--- src/rtl/reg_file_sb.sv ---
// reg_file_sb: register file with N combinational read ports, one
// synchronous write port and a per-register scoreboard of busy bits.
// Issue marks a destination as pending; writeback stores the data and
// clears the pending bit. Register 0 always reads 0 and is never busy.
//
// Optional feature: define REG_FILE_SB_BYPASS_EN to forward a same-cycle
// writeback to any read port that reads the register being written.
// Without it, the write and its busy clear become visible after the edge.

module reg_file_sb #(
  parameter int XLEN       = 32,
  parameter int NREGS      = 32,
  parameter int NREAD      = 2,
  parameter int INIT_INDEX = 1,
  localparam int AW        = $clog2(NREGS)
) (
  input  logic                  clk,
  input  logic                  reset,
  input  logic [NREAD*AW-1:0]   rd_addr,
  output logic [NREAD*XLEN-1:0] rd_data,
  output logic [NREAD-1:0]      rd_busy,
  output logic                  hazard,
  input  logic                  wr_en,
  input  logic [AW-1:0]         wr_addr,
  input  logic [XLEN-1:0]       wr_data,
  input  logic                  iss_en,
  input  logic [AW-1:0]         iss_addr,
  input  logic                  flush,
  output logic [AW:0]           pend_cnt
);

  logic [XLEN-1:0]  regs [NREGS];
  logic [NREGS-1:0] busy;
  logic [NREGS-1:0] busy_nxt;
  logic [AW:0]      pop_nxt;

  // Register storage: init values on reset, writeback otherwise (reg 0 stays 0)
  always_ff @(posedge clk or negedge reset) begin
    if (!reset) begin
      for (int i = 0; i < NREGS; i++) begin
        regs[i] <= (INIT_INDEX != 0) ? XLEN'(i) : '0;
      end
    end else if (wr_en && (wr_addr != '0)) begin
      regs[wr_addr] <= wr_data;
    end
  end

  // Next busy vector: writeback clears, issue then sets (new owner wins),
  // flush overrides both; bit 0 is forced low
  always_comb begin
    busy_nxt = busy;
    if (wr_en && (wr_addr != '0)) begin
      busy_nxt[wr_addr] = 1'b0;
    end
    if (iss_en && (iss_addr != '0)) begin
      busy_nxt[iss_addr] = 1'b1;
    end
    if (flush) begin
      busy_nxt = '0;
    end
    busy_nxt[0] = 1'b0;
  end

  // Population count of the next busy vector so pend_cnt tracks busy exactly
  always_comb begin
    pop_nxt = '0;
    for (int i = 0; i < NREGS; i++) begin
      pop_nxt = pop_nxt + {{AW{1'b0}}, busy_nxt[i]};
    end
  end

  // Scoreboard state and its pending count update on the same edge
  always_ff @(posedge clk or negedge reset) begin
    if (!reset) begin
      busy     <= '0;
      pend_cnt <= '0;
    end else begin
      busy     <= busy_nxt;
      pend_cnt <= pop_nxt;
    end
  end

  // Combinational read ports, optionally forwarding the in-flight writeback
  always_comb begin
    rd_data = '0;
    rd_busy = '0;
    for (int k = 0; k < NREAD; k++) begin
      rd_data[k*XLEN +: XLEN] = regs[rd_addr[k*AW +: AW]];
      rd_busy[k]              = busy[rd_addr[k*AW +: AW]];
`ifdef REG_FILE_SB_BYPASS_EN
      if (wr_en && (wr_addr != '0) && (wr_addr == rd_addr[k*AW +: AW])) begin
        rd_data[k*XLEN +: XLEN] = wr_data;
        rd_busy[k]              = iss_en && (iss_addr == wr_addr);
      end
`endif
    end
  end

  // Stall whenever any operand is still pending
  assign hazard = |rd_busy;

endmodule

--- config.mk ---
export PLATFORM = asap7
export DESIGN_NAME = reg_file_sb
export DESIGN_NICKNAME = d
export VERILOG_FILES = /design/src/rtl/reg_file_sb.sv
export SDC_FILE = /design/constraint.sdc
export NUM_CORES = 2
export LEC_CHECK = 0
export ABC_AREA = 1
export BUFFER_PORTS_ARGS = -buffer_cell BUFx2_ASAP7_75t_R
export CAP_MARGIN = 30
export CORE_MARGIN = 1.5
export CORE_UTILIZATION = 35
export CORNER = BC
export DETAILED_ROUTE_END_ITERATION = 8
export PLACE_DENSITY = 0.61
export SETUP_SLACK_MARGIN = 50.0
export SLEW_MARGIN = 10
export SYNTH_ARGS = -nofsm -noshare
export SYNTH_HDL_FRONTEND = slang
export SYNTH_SLANG_ARGS = --single-unit
--- constraint.sdc ---
# times in ps, capacitances in fF
create_clock -name clk -period 740 [get_ports clk]
set_input_delay 0 -clock clk [delete_from_list [all_inputs] [get_ports clk]]
set_output_delay 0 -clock clk [all_outputs]
set_load 3 [all_outputs]
# ---- After elaboration in Yosys (flattened, before gate mapping)
# Index checks and enable logic that the tools add are counted.
dict set report op_classes {
  n_eq_ne 0
  mul 0
  mux 20
  shifts 0
  n_div 0
  n_lt_le_gt_ge 10
  n_addsub 30
  n_bitwise 6
  n_reduce_logical 8
}
# cell count
set op_table {}
lappend op_table {{1024-bit bitwise mux} 1}
lappend op_table {{32-bit binary-select mux with 5-bit select} 2}
lappend op_table {{32-bit two-way mux} 8}
lappend op_table {{32-bit demux with 5-bit select} 1}
lappend op_table {{6-bit by 1-bit adder with 6-bit output} 25}
lappend op_table {{32-bit AND} 1}
lappend op_table {{32-bit NOT} 1}
lappend op_table {{32-bit OR} 1}
lappend op_table {{5-bit by 6-bit less-than comparator with 1-bit output (second input constant)} 4}
lappend op_table {{6-bit >= comparator (second input constant)} 3}
lappend op_table {{5-bit NOT with 6-bit output} 3}
lappend op_table {{1-bit binary-select mux with 5-bit select} 2}
lappend op_table {{1-bit demux with 5-bit select} 2}
lappend op_table {{5-bit by 1-bit >= comparator with 1-bit output (second input constant)} 2}
lappend op_table {{5-bit nonzero test} 2}
lappend op_table {{5-bit by 1-bit adder with 6-bit output} 1}
lappend op_table {{6-bit by 1-bit less-than comparator with 1-bit output (second input constant)} 1}
lappend op_table {{4-bit by 1-bit adder with 5-bit output} 1}
lappend op_table {{1-bit logical AND} 5}
lappend op_table {{3-bit by 1-bit adder with 4-bit output} 1}
lappend op_table {{1-bit two-way mux} 4}
lappend op_table {{2-bit by 1-bit adder with 3-bit output} 1}
lappend op_table {{1-bit by 1-bit adder with 2-bit output} 1}
lappend op_table {{2-bit OR reduction} 1}
dict set report word_totals {
  wordCells 108
  latch_bits 0
  output_inout_bits 73
  rom_bits 0
  mem_count 0
  in_bits 57
  reg_bits 1061
  ramBits 0
}

# ---- Logic depth before layout (Yosys ltp)
dict set report depth {
  ltp_word 40
  ltp_mapped 27
  ltp_nobuf 26
}

# ---- Worst setup path after synthesis
# OpenSTA, ideal clock, no wires.
dict set report synth_path {
  kind {input -> register}
  startpoint {in wr_addr[0]}
  endpoint {reg pend_cnt[3]}
  setup_slack_ps 185.8
  path_buffers 2
  required_time_ps 725.1
  arrival_time_ps 539.3
  setup_ps 14.9
  cell_stages 27
  cell_sequence {BUFx3 -> INVx1 -> NOR2x1 -> AND3x1 -> BUFx2 -> INVx1 -> AO22x1 -> AND2x2 -> FAx1 -> INVx1 -> FAx1 -> INVx1 -> FAx1 -> INVx1 -> FAx1 -> INVx1 -> FAx1 -> INVx1 -> FAx1 -> INVx1 -> FAx1 -> INVx1 -> FAx1 -> FAx1 -> INVx1 -> AOI21x1 -> NOR2x2}
}
dict set report synth_between {
  elab_chain_len 40
  word_cells_on_any_way 43
  classes_between {30 x add/sub; 2 x order compare; 5 x mux; 3 x bitwise; 3 x reduce/logical}
}
# item line_no
set synth_rtl {}
lappend synth_rtl {{from (decl)} 24} ;# input logic [AW-1:0] wr_addr,
lappend synth_rtl {{5-bit by 6-bit less-than comparator with 1-bit output (not written as such) / 5-bit by 1-bit >= comparator with 1-bit output (equally long branches)} 53} ;# busy_nxt[wr_addr] = 1'b0;
lappend synth_rtl {{1-bit logical AND (not written as such)} 53}
lappend synth_rtl {{1-bit two-way mux (not written as such)} 53}
lappend synth_rtl {{1-bit demux with 5-bit select} 53}
lappend synth_rtl {{32-bit NOT (no source line)} -}
lappend synth_rtl {{32-bit AND (no source line)} -}
lappend synth_rtl {{32-bit two-way mux (*)} 52} ;# if (wr_en && (wr_addr != '0)) begin
lappend synth_rtl {{32-bit OR (no source line)} -}
lappend synth_rtl {{(+2 left out)} -}
lappend synth_rtl {{net busy_nxt[1]} 34} ;# logic [NREGS-1:0] busy_nxt;
lappend synth_rtl {{1-bit by 1-bit adder with 2-bit output (*)} 68} ;# pop_nxt = pop_nxt + {{AW{1'b0}}, busy_nxt[i]};
lappend synth_rtl {{2-bit by 1-bit adder with 3-bit output (*)} 68}
lappend synth_rtl {{3-bit by 1-bit adder with 4-bit output (*)} 68}
lappend synth_rtl {{4-bit by 1-bit adder with 5-bit output (*)} 68}
lappend synth_rtl {{5-bit by 1-bit adder with 6-bit output (*)} 68}
lappend synth_rtl {{6-bit by 1-bit adder with 6-bit output (*) (25 in series)} 68}
lappend synth_rtl {{net pop_nxt[3]} 35} ;# logic [AW:0] pop_nxt;
lappend synth_rtl {{to (signal assigned)} 79} ;# pend_cnt <= pop_nxt;
lappend synth_rtl {{to (decl)} 29} ;# output logic [AW:0] pend_cnt
# The timed path passes the listed nets; every way through them passes the cells marked *.
# A chain may end at the register's enable or synchronous reset.

# ---- Worst setup path in the final report
dict set report layout_path {
  startpoint {in wr_addr[4]}
  endpoint {reg pend_cnt[3]}
}
dict set report layout_between {
  word_cells_on_any_way 43
  classes_between {30 x add/sub; 2 x order compare; 5 x mux; 3 x bitwise; 3 x reduce/logical}
}
# item line_no
set layout_lines {}
lappend layout_lines {{5-bit by 6-bit less-than comparator with 1-bit output (not written as such) / 5-bit by 1-bit >= comparator with 1-bit output (equally long branches)} 53}
lappend layout_lines {{1-bit logical AND (not written as such)} 53}
lappend layout_lines {{1-bit two-way mux (not written as such)} 53}
lappend layout_lines {{1-bit demux with 5-bit select} 53}
lappend layout_lines {{32-bit NOT (no source line)} -}
lappend layout_lines {{32-bit AND (no source line)} -}
lappend layout_lines {{32-bit two-way mux (*)} 52}
lappend layout_lines {{32-bit OR (no source line)} -}
lappend layout_lines {{32-bit two-way mux (*)} 55} ;# if (iss_en && (iss_addr != '0)) begin
lappend layout_lines {{32-bit two-way mux (*)} 58} ;# if (flush) begin
lappend layout_lines {{net busy_nxt[4]} 34}
lappend layout_lines {{3-bit by 1-bit adder with 4-bit output (*)} 68}
lappend layout_lines {{4-bit by 1-bit adder with 5-bit output (*)} 68}
lappend layout_lines {{5-bit by 1-bit adder with 6-bit output (*)} 68}
lappend layout_lines {{6-bit by 1-bit adder with 6-bit output (*) (25 in series)} 68}
lappend layout_lines {{net pop_nxt[3]} 35}
# Marks and branches as above.

==> impl_metrics.toml <==
[worst_hold_path]
hold_path.class = "in -> reg"
holdPathStages = 7

[clock_network]
cts_buffer_depth = 3
clk_latency_ps = 79
root_buffer = "BUFx16f"
htreeDepth = 2
clk_pin_slew_ps = 13
cts.sinks = 1028
cts_tree = "built"
numCtsBuffers = 56

[setup_path]
critPathTopFamily = "adder cells"
slowest_stage = "FAx1"
crit_required_ps = 801
cp_max_fo = 16
cpPeakStageDelay_ps = 45
path_class = "in -> reg"
crit_buf_inv = 14
worst_ep_arrival_time_ps = 617
cp_common_cell = "FAx1"
cp_num_cells = 30
worst_setup_path_start_kind = "primary input"
cp-end-kind = "flip-flop"
r2r_cells = 22

[yosys]
yosysMostFrequentCell = "AO21x1"
synth_cells = 7511
ys_top_cells_by_count = "AO21x1 (1779), OA21x2 (1088), DFFASRHQNx1 (1028)"
syn_area_per_cell_sq_um = 0.128
synth-seq-cells = 1028
syn_area_sq_um = 960
synth_top_cell_by_area = "DFFASRHQNx1"
yosysSeqAreaShare_pct = 40.6
synthFlopType = "DFFASRHQNx1"
yosys-top-cells-area = "DFFASRHQNx1 (41%), AO21x1 (16%), OA21x2 (12%)"
ys_types = 35
ys_warn_count = 1
synth_top_cell_area_share_pct = 40.6
synth-async-reset-ratio_pct = 100

[pwr]
swShare_pct = 31.4
p_leak_nw = 523
p_per_area_nw_per_um2 = 6310
vdd_drop_max_mv = 2.86
clkPwrFrac_pct = 29.9
switchingPower_mw = 2.08
internal_power_mw = 4.54
power_frac_comb_pct = 29.7
pwr-share-seq_pct = 40.4

[floorplan]
io-pin-count = 130
rows = 193
design.die.area_sq_um = 3070
die_h_um = 55.4
initial_utilization_pct = 35.2
design.core.area_sq_um = 2730
die_w_um = 55.4

[routing]
drt_iter0_markers = 2167
drc = 0
m4_length_mm = 4.50
route.layer.m2.wl_mm = 10.8
routed-via-count = 79079
via_per_inst = 8.75
wl_per_cell_um = 3.54
final_antenna_net_count = 0
wirelength_mm = 32.0
m3_wirelength_mm = 15.9
first_pass_iters = 5

[outcome]
status = "completed"

[placed_design]
place.gp.congestion = 0.568
place_inst = 8643
hpwl_mm = 17.2
portBuffers = 128

[sta]
post-route-period-util_pct = 75.1
clock.fmax_ghz = 1.80
rsz0062_at_grt = "no"
skew_ps = 3.00
slew_viol_final = 0
finalHoldViolations = 0
tns_ps = 0
tightest_slew_ps = 301
slew_headroom_pct = 5.85
layout_min_cycle_time_ps = 556
setup_viol_count_final = 0

[cells_and_area]
drive_above_1_share_pct = 25.0
area_growth_pct = 9.26
antenna_cells = 0
post_layout_nonfiller_instances = 9036
nNetsFinal = 8490
fill_cells = 13285

[global_routing]
grt_max_degree = 123
grt-ovfl-total = 0
groute.usage.overall_pct = 12.0
grt_pass1_wl_mm = 44.7
grt_pass1_vias = 66601

[job]
maxCapViolCount = 0
## tightest hold or removal path, stage by stage
cell and delay, ps:
BUFx2 11, BUFx2 13, BUFx2 13, BUFx2 15, BUFx2 14, BUFx2 19, OA21x2 19
## power by group through the flow
stage | Clock [mW] | Sequential, mW | Combinational, mW
floorplan | 0 | 2.67 | 1.64
global placement | 0 | 2.71 | 1.87
detailed placement | 0 | 2.71 | 1.89
CTS | 1.98 | 2.67 | 1.94
global route | 2.04 | 2.69 | 2.04
finish | 1.98 | 2.67 | 1.97
## final cells by class
cell class | instances | area (sq um) | share of cell area (%)
Sequential cell | 1028 | 390 | 37.1
Timing Repair Buffer | 542 | 47.9 | 4.56
Inverter | 563 | 25.0 | 2.39
Clock inverter | 19 | 1.55 | 0.147
Tap cell | 581 | 16.9 | 1.61
Multi-Input combinational cell | 5190 | 494 | 47.1
Tie cell | 1029 | 45.0 | 4.29
Clock buffer | 84 | 29.0 | 2.76
## metrics by stage
stage	hold slack, ps	area (sq um)	setup WS [ps]	power [mW]	util [%]
after global routing	8.51	1050	159	6.78	38.5
after global placement	15.3	994	128	4.58	36.4
after detailed placement	15.8	997	140	4.60	36.6
after floorplan	-25.8	1010	186	4.31	-
final	14.7	1050	184	6.62	38.5
after CTS	0.130	1050	198	6.60	38.4
## cells by family (layout without fill, tap and decap cells)
family | Yosys count | after routing | share of synthesized area (%)
buffers and inverters | 1291 | 1208 | 8.14
and+or+nand+nor | 1803 | 1803 | 16.5
AOI/OAI and AO/OA | 3361 | 3361 | 34.2
xor gates and xnor gates | 2 | 2 | 0.0334
DFF | 1028 | 1028 | 40.6
adders and majority gates | 24 | 24 | 0.502
other | 2 | 1029 | 0.00911
## worst paths after layout
kind                        startpoint           to  slack, ps
min in group asynchronous        reset    regs[193]         21
min reg2reg                  regs[292]    regs[292]         49
max reg2reg                    busy[2]  pend_cnt[3]        210
min                        wr_data[10]    regs[490]         15
max                         wr_addr[4]  pend_cnt[3]        184
max in group asynchronous        reset     regs[35]        484
## flip-flops by register name, indices dropped and copies added (netlist names)
| signal | flops |
|---|---|
| busy | 31 |
| pend_cnt | 5 |
| regs | 992 |
## repair_timing
item	CTS	global route
hold endpoints to repair	840	0
setup buffers	0	0
hold buffers	287	0
## layer usage
layer / part of all wire (%) / global-route usage (%) / vias to the layer above
M1: - / - / 26034
M2: 34 / 28.1 / 45417
M3: 50 / 25.3 / 7077
M4: 14 / 3.02 / 543
M5: 2.6 / 1.89 / 8
M6: 0.019 / 0 / 0
M7: 0 / 0 / -
## cells in the final DEF (no fill, tap or decap), drive strengths merged, types with 83 or more instances in the layout
master | netlist | routed
AND2 | 134 | 134
AND3 | 109 | 109
AO21 | 1779 | 1779
AO221 | 83 | 83
BUF | 728 | 626
DFFASRHQN | 1028 | 1028
INV | 563 | 582
NAND2 | 866 | 866
NOR2 | 676 | 676
OA21 | 1088 | 1088
OA211 | 174 | 174
OAI21 | 85 | 85
TIEHI | 1 | 1028
(Power assumes the default switching activity.)
